<file path="src/rtl/scan_display_driver_pkg.sv">
// ---------------------------------------------------------------------------
// scan_display_driver_pkg : shared constants for the multiplexed 7-seg driver
// Revision: 1.0 - initial release
// ---------------------------------------------------------------------------
`default_nettype none

package scan_display_driver_pkg;

  localparam int BCD_W      = 4;   // width of one BCD nibble
  localparam int MAX_DIGITS = 8;   // largest supported DIGITS value
  localparam int IDX_W      = 3;   // holds any digit index 0..MAX_DIGITS-1
  localparam int PRE_W      = 16;  // holds any prescaler value 0..65534

  typedef logic [6:0] seg_t;       // {g,f,e,d,c,b,a}, active-high

  localparam seg_t SEG_0       = 7'h3F;
  localparam seg_t SEG_1       = 7'h06;
  localparam seg_t SEG_2       = 7'h5B;
  localparam seg_t SEG_3       = 7'h4F;
  localparam seg_t SEG_4       = 7'h66;
  localparam seg_t SEG_5       = 7'h6D;
  localparam seg_t SEG_6       = 7'h7D;
  localparam seg_t SEG_7       = 7'h07;
  localparam seg_t SEG_8       = 7'h7F;
  localparam seg_t SEG_9       = 7'h6F;
  localparam seg_t SEG_INVALID = 7'h40;
  localparam seg_t SEG_BLANK   = 7'h00;

endpackage

`default_nettype wire

</file>
<file path="src/rtl/bcd_to_seg7.sv">
// ---------------------------------------------------------------------------
// bcd_to_seg7 : combinational BCD nibble to 7-segment decode with blanking
// Revision: 1.0 - initial release
// ---------------------------------------------------------------------------
`default_nettype none

module bcd_to_seg7
  import scan_display_driver_pkg::*;
(
  input  logic [BCD_W-1:0] bcd,
  input  logic             blank,
  output logic [6:0]       seg
);

  always_comb begin
    seg = SEG_INVALID;
    if (blank) begin
      seg = SEG_BLANK;
    end else begin
      case (bcd)
        4'd0:    seg = SEG_0;
        4'd1:    seg = SEG_1;
        4'd2:    seg = SEG_2;
        4'd3:    seg = SEG_3;
        4'd4:    seg = SEG_4;
        4'd5:    seg = SEG_5;
        4'd6:    seg = SEG_6;
        4'd7:    seg = SEG_7;
        4'd8:    seg = SEG_8;
        4'd9:    seg = SEG_9;
        default: seg = SEG_INVALID;
      endcase
    end
  end

endmodule

`default_nettype wire

</file>
<file path="src/rtl/scan_display_driver.sv">
// ---------------------------------------------------------------------------
// scan_display_driver : time-multiplexed scanner for DIGITS 7-segment digits
// Revision: 1.0 - initial release
// ---------------------------------------------------------------------------
`default_nettype none

module scan_display_driver
  import scan_display_driver_pkg::*;
#(
  parameter int DIGITS   = 4,
  parameter int SCAN_DIV = 1000
) (
  input  logic                    clk,
  input  logic                    rst_n,
  input  logic                    en,
  input  logic                    blank_en,
  input  logic [BCD_W*DIGITS-1:0] digits_in,
  output logic [6:0]              seg,
  output logic [DIGITS-1:0]       an,
  output logic                    frame_done
);

  logic [PRE_W-1:0]        presc;
  logic [IDX_W-1:0]        index;
  logic [BCD_W*DIGITS-1:0] snapshot;

  logic [BCD_W-1:0]        nib [MAX_DIGITS];
  logic [MAX_DIGITS-1:1]   zero_from;
  logic [MAX_DIGITS-1:0]   blank_mask;
  logic [DIGITS-1:0]       an_next;
  logic [6:0]              dec_seg;
  logic                    tick;
  logic                    wrap;

  // Pad the nibble array to MAX_DIGITS so the 3-bit index never goes out of range.
  for (genvar i = 0; i < MAX_DIGITS; i++) begin : g_nib
    if (i < DIGITS) begin : g_real
      assign nib[i] = snapshot[i*BCD_W +: BCD_W];
    end else begin : g_pad
      assign nib[i] = '0;
    end
  end

  // zero_from[i]: snapshot nibbles i..top are all zero (leading-zero run).
  for (genvar i = 1; i < MAX_DIGITS; i++) begin : g_zero
    if (i == MAX_DIGITS - 1) begin : g_top
      assign zero_from[i] = (nib[i] == '0);
    end else begin : g_chain
      assign zero_from[i] = (nib[i] == '0) && zero_from[i+1];
    end
  end

  for (genvar i = 0; i < MAX_DIGITS; i++) begin : g_blank
    if (i == 0) begin : g_lsd
      assign blank_mask[i] = 1'b0;
    end else begin : g_upper
      assign blank_mask[i] = zero_from[i];
    end
  end

  for (genvar i = 0; i < DIGITS; i++) begin : g_an
    assign an_next[i] = (index != IDX_W'(i));
  end

  bcd_to_seg7 u_dec (
    .bcd   (nib[index]),
    .blank (blank_en && blank_mask[index]),
    .seg   (dec_seg)
  );

  assign tick = en && (presc == PRE_W'(SCAN_DIV - 1));
  assign wrap = tick && (index == IDX_W'(DIGITS - 1));

  always_ff @(posedge clk or negedge rst_n) begin
    if (!rst_n) begin
      presc      <= '0;
      index      <= '0;
      snapshot   <= '0;
      seg        <= SEG_BLANK;
      an         <= '1;
      frame_done <= 1'b0;
    end else begin
      frame_done <= wrap;
      if (en) begin
        an  <= an_next;
        seg <= dec_seg;
      end else begin
        an  <= '1;
        seg <= SEG_BLANK;
      end
      if (tick) begin
        presc <= '0;
        if (wrap) begin
          index    <= '0;
          snapshot <= digits_in;
        end else begin
          index <= index + 1'b1;
        end
      end else if (en) begin
        presc <= presc + 1'b1;
      end
    end
  end

endmodule

`default_nettype wire

</file>
<file path="config.mk">
export PLATFORM = asap7
export DESIGN_NAME = scan_display_driver
export DESIGN_NICKNAME = d
export VERILOG_FILES = /design/src/rtl/scan_display_driver_pkg.sv /design/src/rtl/bcd_to_seg7.sv /design/src/rtl/scan_display_driver.sv
export SDC_FILE = /design/constraint.sdc
export NUM_CORES = 1
export LEC_CHECK = 0
export ABC_AREA = 1
export BUFFER_PORTS_ARGS = -buffer_cell BUFx2_ASAP7_75t_R
export CORE_UTILIZATION = 25
export CORNER = WC
export CTS_BUF_LIST = BUFx2_ASAP7_75t_R
export DETAILED_ROUTE_END_ITERATION = 7
export PLACE_DENSITY = 0.55
export REMOVE_ABC_BUFFERS = 1
export SLEW_MARGIN = 15
export SYNTH_ARGS = -nofsm -noshare
export SYNTH_HDL_FRONTEND = slang
export SYNTH_HIERARCHICAL = 1
export SYNTH_MINIMUM_KEEP_SIZE = 0
export SYNTH_SLANG_ARGS = --single-unit
</file>
<file path="constraint.sdc">
# times in ps, capacitances in fF
create_clock -name clk -period 420 [get_ports clk]
set_input_delay 105 -clock clk [delete_from_list [all_inputs] [get_ports clk]]
set_output_delay 105 -clock clk [all_outputs]
set_load 1 [all_outputs]
</file>
==> results_dict.tcl, run 1 <==
set metrics [dict create \
    wl_m3_um 331 \
    syn_area_um2 40.08 \
    cp.required_ps 475 \
    cts_tree "done" \
    crit_fanout 5 \
    violations "setup timing" \
    regToRegEndpoint "seg[3]$_DFF_PN0_" \
    worstSetupPathType "reg2reg" \
    numCtsBuffers 5 \
    htree_levels 2 \
    worst_slack_ps -17.12 \
    avgSynthCellArea_um2 0.1524 \
    drc 0 \
    antennaDiodeCount 0 \
    maxCapViolCount 0 \
    synthSimpleGateAreaFrac_pct 31.65 \
    grt.overflow.total 0 \
    hold_path.class "in2async" \
    drt_wl_total_um 682 \
    tightest_slew_ps 155.9 \
    vias 2546 \
    nets 405 \
    synth_comb_area_leader "simple AND/OR/NAND/NOR gates" \
    yosysWarnings 33 \
    die_w_um 14.66 \
    cp-end-kind "flop" \
    finalMaxSlewViolations 0 \
    core-area_um2 156.3 \
    synth-seq-cells 47 \
    drtIter0Drc 51 \
    p_leak_uw 0.5509 \
    arrival_ps 492 \
    wl_m2_um 287 \
    cts.path.max_buffers 2 \
    yosysTopAreaCell "DFFASRHQNx1" \
    clockRootBuffer "BUFx2" \
    drtPass1Iterations 2 \
    syn_inst 263 \
    slew_headroom_pct 51.27 \
    synth.top_cell.area_share_pct 44.45 \
    tns_ps -95.10 \
    period_minus_slack_ps 437.1 \
    drive_gt1_share_pct 36.20 \
    yosysMostFrequentCell "DFFASRHQNx1" \
    dp_hpwl_um 543.6 \
    setup_viol 7 \
    ys_top_cells_by_area "DFFASRHQNx1, NAND3x1, NAND2x1" \
    cts.sinks 47 \
    min_period_over_period_pct 104.1 \
    ant_nets 0 \
    worstRegToRegCells 10 \
    rsz0062_at_grt "true" \
    clk_pin_slew_worst_paths_ps 59 \
    wl_m4_um 44 \
    port_buffers 31 \
    grt_start_max_net_pins 33 \
    boundaryPins 32 \
    synth_seq_area_share_pct 44.45 \
    status "finished with violations" \
    start_util_pct 25.65 \
    grt_pass1_wl_um 1145 \
    final_core_utilization_pct 32.27 \
    fmax_mhz 2288 \
    yosysUniqueCellTypes 30 \
    ys_top_cells_by_count "DFFASRHQNx1, INVx1, NAND2x1" \
    postCtsHoldBufs 0 \
    finClkSkew_ps 8.510 \
    start_kind "flop" \
    grt_usage_pct 4.104 \
    synth_xor_area_share_pct 3.201 \
    first_global_vias 2445 \
    wl_per_cell_um 1.433 \
    clk_latency_ps 81 \
    timing.rr.start "index[0]$_DFFE_PN0P_" \
    hold_viol 0 \
    synth_fa_ha_area_share_pct 0 \
    area_growth_pct 25.83 \
    peakVddDrop_mv 1.356 \
    place_inst 462 \
    powerDensity_nw_per_um2 4938 \
    gp_congestion 0.4966 \
    rows 46 \
    fp.dieArea_um2 214.9 \
    synth_compound_area_share_pct 14.11 \
    die_y_um 14.66 \
    synthFlopType "DFFASRHQNx1" \
    r2r_slack_ps -17 \
    final_cells 476 \
    routed_via_density 5.349 \
    async_reset_ff_share_pct 100.0 \
]
[through the flow]
| step | power (uW) | hold slack [ps] | worst slack, ps | cell area [um^2] |
|---|---|---|---|---|
| after floorplan | 193.1 | 62.16 | -36.94 | 41.17 |
| after global placement | 208.7 | 95.45 | -21.58 | 49.12 |
| after CTS | 250.4 | 36.62 | -22.38 | 49.78 |
| after global routing | 260.4 | 34.88 | -37.08 | 50.43 |
| final | 249.0 | 36.83 | -17.12 | 50.43 |
| after detailed placement | 210.0 | 97.56 | -30.28 | 49.12 |
[critical path, stage by stage, from the launching register on]
cell	delay, ps
DFFASRHQNx1	129
BUFx3	45
NOR2x1	19
INVx2	20
OAI22x1	21
OA21x2	52
INVx2	24
NAND2x1	22
NOR2x1	24
AOI211x1	23
AND2x2	32
[final cells by class]
cell class | count | area [um^2]
fillers | 770 | 105.8
flip-flops and latches | 47 | 17.82
multi-input cells | 170 | 19.62
inverters | 37 | 1.750
clock buffers | 6 | 0.4374
repair buffers | 77 | 6.065
tie cells | 47 | 2.056
well taps | 92 | 2.683
[worst max-delay path by stage]
stage                         startpoint               end  slack, ps
floorplan           index[0]$_DFFE_PN0P_  seg[5]$_DFF_PN0_        -37
global placement    index[0]$_DFFE_PN0P_  seg[5]$_DFF_PN0_        -22
detailed placement  index[0]$_DFFE_PN0P_  seg[5]$_DFF_PN0_        -30
CTS                 index[0]$_DFFE_PN0P_  seg[5]$_DFF_PN0_        -22
global route        index[1]$_DFFE_PN0P_  seg[3]$_DFF_PN0_        -37
finish              index[0]$_DFFE_PN0P_  seg[3]$_DFF_PN0_        -17
[power by group]
part | switching (uW) | total [uW] | internal, uW
Sequential | 17.9 | 129 | 111
Combinational | 41.3 | 78.7 | 37.0
Clock | 30.1 | 41.5 | 11.4
[per-layer routing]
layer	part of all wire, %	vias to the layer above	global-route usage [%]
M1	-	1044	-
M2	42	1394	9.667
M3	49	91	7.895
M4	6.5	17	1.433
M5	2.8	0	1.067
M6	0	0	0
M7	0	-	0
[logic make-up (layout without fill, tap and decap cells)]
logic type      after synthesis  after routing
simple gates                111            111
compound gates               51             51
flops                        47             47
buf+inv                      45            120
xor+xnor                      8              8
other cells                   1             47
[state kept, by name, indices dropped and copies added, names as in the netlist]
| name | count |
|---|---|
| an | 4 |
| snapshot | 16 |
| seg | 7 |
| frame_done | 1 |
| presc | 16 |
| index | 3 |
[cell usage in the layout, fill, tap and decap left out, drive strengths merged, types with 5 or more instances in the layout]
cell / Yosys / routed
AOI21: 6 / 6
AO21: 21 / 21
DFFASRHQN: 47 / 47
OR3: 6 / 6
OAI22: 6 / 6
INV: 37 / 37
OAI21: 5 / 5
NOR2: 22 / 22
AND3: 6 / 6
OA21: 8 / 8
NAND2: 34 / 34
AND4: 7 / 7
NAND3: 20 / 20
BUF: 8 / 83
XOR2: 7 / 7
TIEHI: 1 / 47
AND2: 13 / 13
[timing repair]
| item | in CTS | in global routing |
|---|---|---|
| setup endpoints to repair | 7 | 14 |
| gates cloned | 0 | 0 |
| resized for setup | 4 | 6 |
| setup buffers | 2 | 6 |
| pin swaps | 1 | 5 |
Note: power is estimated with default switching activity, not from simulation.
==> inputs of run 2 (changes only) <==
--- a/config.mk
+++ b/config.mk
@@ -7,12 +7,14 @@
 export LEC_CHECK = 0
 export ABC_AREA = 1
 export BUFFER_PORTS_ARGS = -buffer_cell BUFx2_ASAP7_75t_R
+export CORE_ASPECT_RATIO = 1.4
 export CORE_UTILIZATION = 25
 export CORNER = WC
 export CTS_BUF_LIST = BUFx2_ASAP7_75t_R
 export DETAILED_ROUTE_END_ITERATION = 7
 export PLACE_DENSITY = 0.55
 export REMOVE_ABC_BUFFERS = 1
+export SETUP_SLACK_MARGIN = 10.0
 export SLEW_MARGIN = 15
 export SYNTH_ARGS = -nofsm -noshare
 export SYNTH_HDL_FRONTEND = slang
==> run 2 against run 1 <==
Net effect:
- the run still ends with setup timing unresolved
- via count fell by 1.8%
- clock skew rose by 2.4 ps
- total power rose by 3.8%
- register-to-register slack got worse by 8 ps
- global-route usage fell by 0.096 points
- worst setup slack got worse by 7.9 ps
- wire length fell by 2.8%
- sequential cell count did not move
- fmax fell by 1.8%
- design area rose by 0.95%
- critical path type unchanged
==> results_dict.tcl, run 2 (synthesis results as in run 1) <==
set metrics [dict create \
    fp.dieArea_um2 215.7 \
    min_period_over_period_pct 106.0 \
    start_kind "flop" \
    drt_wl_total_um 663 \
    cts.sinks 47 \
    p_total_uw 258.6 \
    worstSetupPathType "reg2reg" \
    cp.required_ps 481 \
    fmax_mhz 2247 \
    nets 404 \
    final_core_utilization_pct 32.23 \
    antennaDiodeCount 0 \
    period_minus_slack_ps 445.0 \
    reg_top3 "presc (16), snapshot (16), seg (7)" \
    drc 0 \
    drtPass1Iterations 2 \
    mostFrequentLayoutCells "BUFx2, DFFASRHQNx1, TIEHIx1" \
    place_inst 482 \
    area_growth_pct 27.03 \
    powerDensity_nw_per_um2 5079 \
    tns_ps -140.7 \
    status "finished with violations" \
    wl_m3_um 348 \
    layout_commonest_cell "BUFx2" \
    drive_gt1_share_pct 35.84 \
    setup_viol 7 \
    hold_viol 0 \
    clk_pin_slew_worst_paths_ps 72 \
    vias 2500 \
    finalMaxSlewViolations 0 \
    die_y_um 16.98 \
    slew_headroom_pct 55.67 \
    arrival_ps 506 \
    final_cells 495 \
    drtIter0Drc 28 \
    maxCapViolCount 0 \
    whs_ps 23.62 \
    multi_input_area_um2 19.62 \
    worst_slack_ps -25.04 \
    seq_area_um2 17.82 \
    cts_tree "done" \
    cts.path.max_buffers 2 \
    dp_hpwl_um 545.6 \
    grt_usage_pct 4.008 \
    boundaryPins 32 \
    clockRootBuffer "BUFx2" \
    ant_nets 0 \
    wl_m4_um 32 \
    cp-end-kind "flop" \
    wl_per_cell_um 1.339 \
    hold_path.class "in2async" \
    htree_levels 2 \
    crit_fanout 5 \
    grt_start_max_net_pins 33 \
    grt.overflow.total 0 \
    tightest_slew_ps 141.8 \
    numCtsBuffers 5 \
    die_w_um 12.70 \
    gp_congestion 0.5307 \
    core-area_um2 158.0 \
    rsz0062_at_grt "true" \
    grt_pass1_wl_um 1133 \
    n_fill_cell 751 \
    start_util_pct 25.37 \
    finClkSkew_ps 10.87 \
    routed_via_density 5.051 \
    violations "setup timing" \
    peakVddDrop_mv 1.589 \
    postCtsHoldBufs 0 \
    rows 55 \
    port_buffers 31 \
    p_leak_uw 0.5434 \
    first_global_vias 2486 \
    clk_latency_ps 88 \
    wl_m2_um 251 \
]
==> run 2: changes by cell type in the layout (fill, tap and decap cells not counted), sizes merged <==
cell | previous run | this run
BUF | 83 | 81
INV | 37 | 40
==> run 2: stage by stage <==
| step | worst slack [ps] | cell area, um^2 |
|---|---|---|
| final | -25.04 | 50.91 |
| after global placement | -15.54 | 49.86 |
| after detailed placement | -25.33 | 49.86 |
| after CTS | -26.34 | 50.91 |
| after floorplan | -36.94 | 41.17 |
| after global routing | -44.35 | 50.91 |
==> run 2: area by class of cell <==
class                      instances  area share (%)
inverter                          37           3.379
sequential                        47           34.99
clock inverter                     3          0.4868
tie                               47           4.038
tap                              110           6.300
timing repair buffer              76           11.54
clock buffer                       5          0.7159
multi-input combinational        170           38.55
==> run 2: where the power goes <==
group	internal [uW]	switching (uW)	total, uW
Clock	12.6	34.9	47.5
Combinational	38.9	45.0	84.3
Sequential	111	15.8	127
==> run 2: what timing repair did <==
item | CTS | global route
endpoints found under the setup margin | 7 | 7
pin swaps | 6 | 1
resized for setup | 4 | 0
setup buffers | 5 | 0
cloned | 0 | 0
endpoints found under the hold margin | 0 | 0
==> run 2: metal layers <==
layer / part of all wire, % / up-vias / global-route usage [%]
M6: 0 / 0 / 0
M1: - / 1044 / -
M4: 4.8 / 23 / 0.9894
M3: 52 / 76 / 8.434
M2: 38 / 1357 / 8.297
M7: 0 / - / 0
M5: 4.5 / 0 / 1.800
==> run 2: path summary, 6_finish.rpt <==
| kind | endpoint | depth (start not counted) | slack (ps) | startpoint |
|---|---|---|---|---|
| min in group clk | snapshot[6]$_DFFE_PN0P_ | 3 | 38 | digits_in[6] |
| setup reg to reg | seg[3]$_DFF_PN0_ | 10 | -25 | index[1]$_DFFE_PN0P_ |
| hold / removal | snapshot[0]$_DFFE_PN0P_ | 1 | 24 | rst_n |
| max in group asynchronous | snapshot[15]$_DFFE_PN0P_ | 2 | 262 | rst_n |
| hold reg to reg | presc[9]$_DFFE_PN0P_ | 1 | 93 | presc[9]$_DFFE_PN0P_ |
| setup / recovery | seg[3]$_DFF_PN0_ | 10 | -25 | index[1]$_DFFE_PN0P_ |
==> run 2: critical path, stage by stage (launching register included) <==
cell         delay [ps]
DFFASRHQNx1         125
BUFx3                43
NOR2x1               21
INVx2                23
OAI22x1              25
OA21x2               54
INVx2                25
NAND2x1              22
NOR2x1               24
AOI211x1             23
AND2x2               33
==> inputs of run 3 (changes only) <==
--- a/config.mk
+++ b/config.mk
@@ -8,6 +8,7 @@
 export ABC_AREA = 1
 export BUFFER_PORTS_ARGS = -buffer_cell BUFx2_ASAP7_75t_R
 export CORE_ASPECT_RATIO = 1.4
+export CORE_MARGIN = 2
 export CORE_UTILIZATION = 25
 export CORNER = WC
 export CTS_BUF_LIST = BUFx2_ASAP7_75t_R
==> run 3 against run 2 <==
Net effect:
- highest routed layer unchanged
- utilization up 1.1 points
- the flow still finishes with violations (setup timing)
- critical path depth unchanged
- first-iteration DRC count is 130% higher
- largest cell class unchanged
==> results_dict.tcl, run 3 (synthesis results as in run 1) <==
set metrics [dict create \
    grt.overflow.total 0 \
    die_y_um 18.98 \
    crit_fanout 5 \
    critical-path-top-delay-family "flip-flops" \
    worstSetupPathType "reg2reg" \
    min_period_over_period_pct 106.3 \
    drtIter0Drc 63 \
    grt_start_max_net_pins 27 \
    reg_top3 "presc (16), snapshot (16), seg (7)" \
    start_kind "flop" \
    cp_cell_sequence "INVx1 > NOR2x1 > INVx2 > OAI22x1 > OA21x2 > INVx3 > OA21x2 > NOR2x1 > NOR2x1 > AND2x2" \
    violations "setup timing" \
    core-area_um2 155.1 \
    fmax_mhz 2240 \
    area_growth_pct 28.88 \
    layout_commonest_cell "BUFx2" \
    clk_latency_ps 85 \
    routed_via_density 5.087 \
    cts.path.max_buffers 2 \
    gp_congestion 0.5152 \
    drt_wl_total_um 715 \
    drive_gt1_share_pct 38.23 \
    vias 2559 \
    period_minus_slack_ps 446.5 \
    finalMaxSlewViolations 0 \
    post-place-ws_ps -29.99 \
    setup_viol 7 \
    slew_headroom_pct 50.48 \
    die_w_um 14.70 \
    wl_m3_um 368 \
    mostFrequentLayoutCells "BUFx2, DFFASRHQNx1, TIEHIx1" \
    grt_pass1_wl_um 1210 \
    ant_nets 0 \
    htree_levels 2 \
    crit_buf_inv 3 \
    critPathMaxStageDelay_ps 127 \
    numCtsBuffers 5 \
    clk_pin_slew_worst_paths_ps 67 \
    grt_usage_pct 3.281 \
    arrival_ps 505 \
    drtPass1Iterations 3 \
    maxCapViolCount 0 \
    cts.sinks 47 \
    tns_ps -155.3 \
    hold_viol 0 \
    drc 0 \
    cp-end-kind "flop" \
    first_global_vias 2591 \
    postCtsHoldBufs 0 \
    powerDensity_nw_per_um2 5075 \
    tightest_slew_ps 158.5 \
    worst_slack_ps -26.50 \
    crit_top_cell "NOR2x1" \
    p_leak_uw 0.5627 \
    rsz0062_at_grt "true" \
    boundaryPins 32 \
    cp.required_ps 478 \
    nets 415 \
    port_buffers 31 \
    cts_tree "done" \
    status "finished with violations" \
    peakVddDrop_mv 1.658 \
    whs_ps 28.37 \
    clockRootBuffer "BUFx2" \
    rows 54 \
    hold_path.class "in2async" \
    fp.dieArea_um2 279.0 \
    cp_slowest_cell "DFFASRHQNx1" \
    antennaDiodeCount 0 \
    finClkSkew_ps 10.60 \
    wl_per_cell_um 1.421 \
    dp_hpwl_um 594.5 \
    start_util_pct 25.84 \
    wl_m4_um 46 \
    wl_m2_um 266 \
]
## run 3: path summary, 6_finish.rpt
check,from,end,slack (ps),cells past startpoint
worst max register to register,index[0]$_DFFE_PN0P_,seg[5]$_DFF_PN0_,-27,10
worst min-delay path,rst_n,frame_done$_DFF_PN0_,28,1
worst max-delay path,index[0]$_DFFE_PN0P_,seg[5]$_DFF_PN0_,-27,10
worst min register to register,presc[9]$_DFFE_PN0P_,presc[9]$_DFFE_PN0P_,92,1
min in group clk,digits_in[5],snapshot[5]$_DFFE_PN0P_,41,3
max in group asynchronous,rst_n,presc[12]$_DFFE_PN0P_,241,2
## run 3: power by group
part | internal (uW) | switching [uW]
logic | 43.8 | 49.8
registers | 111 | 12.9
clock network | 11.5 | 32.7
total | 166 | 95.4
## run 3: metal layers
| metal | share of wire, % | track usage (%) |
|---|---|---|
| M3 | 51 | 6.740 |
| M6 | 0 | 0 |
| M4 | 6.4 | 1.112 |
| M2 | 37 | 6.592 |
| M7 | 0 | 0 |
| M5 | 4.6 | 1.544 |
## run 3: repair_timing
item | in CTS | in global routing
setup buffers | 4 | 6
endpoints found under the setup margin | 7 | 17
pin swaps | 3 | 2
resized for setup | 8 | 3
endpoints found under the hold margin | 0 | 0
## run 3: layout make-up
| type | count | area [um^2] |
|---|---|---|
| tie | 47 | 2.056 |
| sequential | 47 | 17.82 |
| inverter | 37 | 1.764 |
| tap | 108 | 3.149 |
| multi-input combinational | 170 | 19.68 |
| timing repair buffer | 87 | 6.663 |
| fill | 774 | 103.4 |
| clock inverter | 2 | 0.1604 |
| clock buffer | 5 | 0.3645 |
## run 3: stage by stage
stage	cells	total power, uW	instance area (um^2)	util (%)
after floorplan	301	193.1	41.17	-
after global placement	486	216.1	50.18	32.36
after detailed placement	486	217.6	50.18	32.36
after CTS	497	261.1	51.12	32.96
after global routing	503	273.1	51.66	33.31
final	503	262.2	51.66	33.31
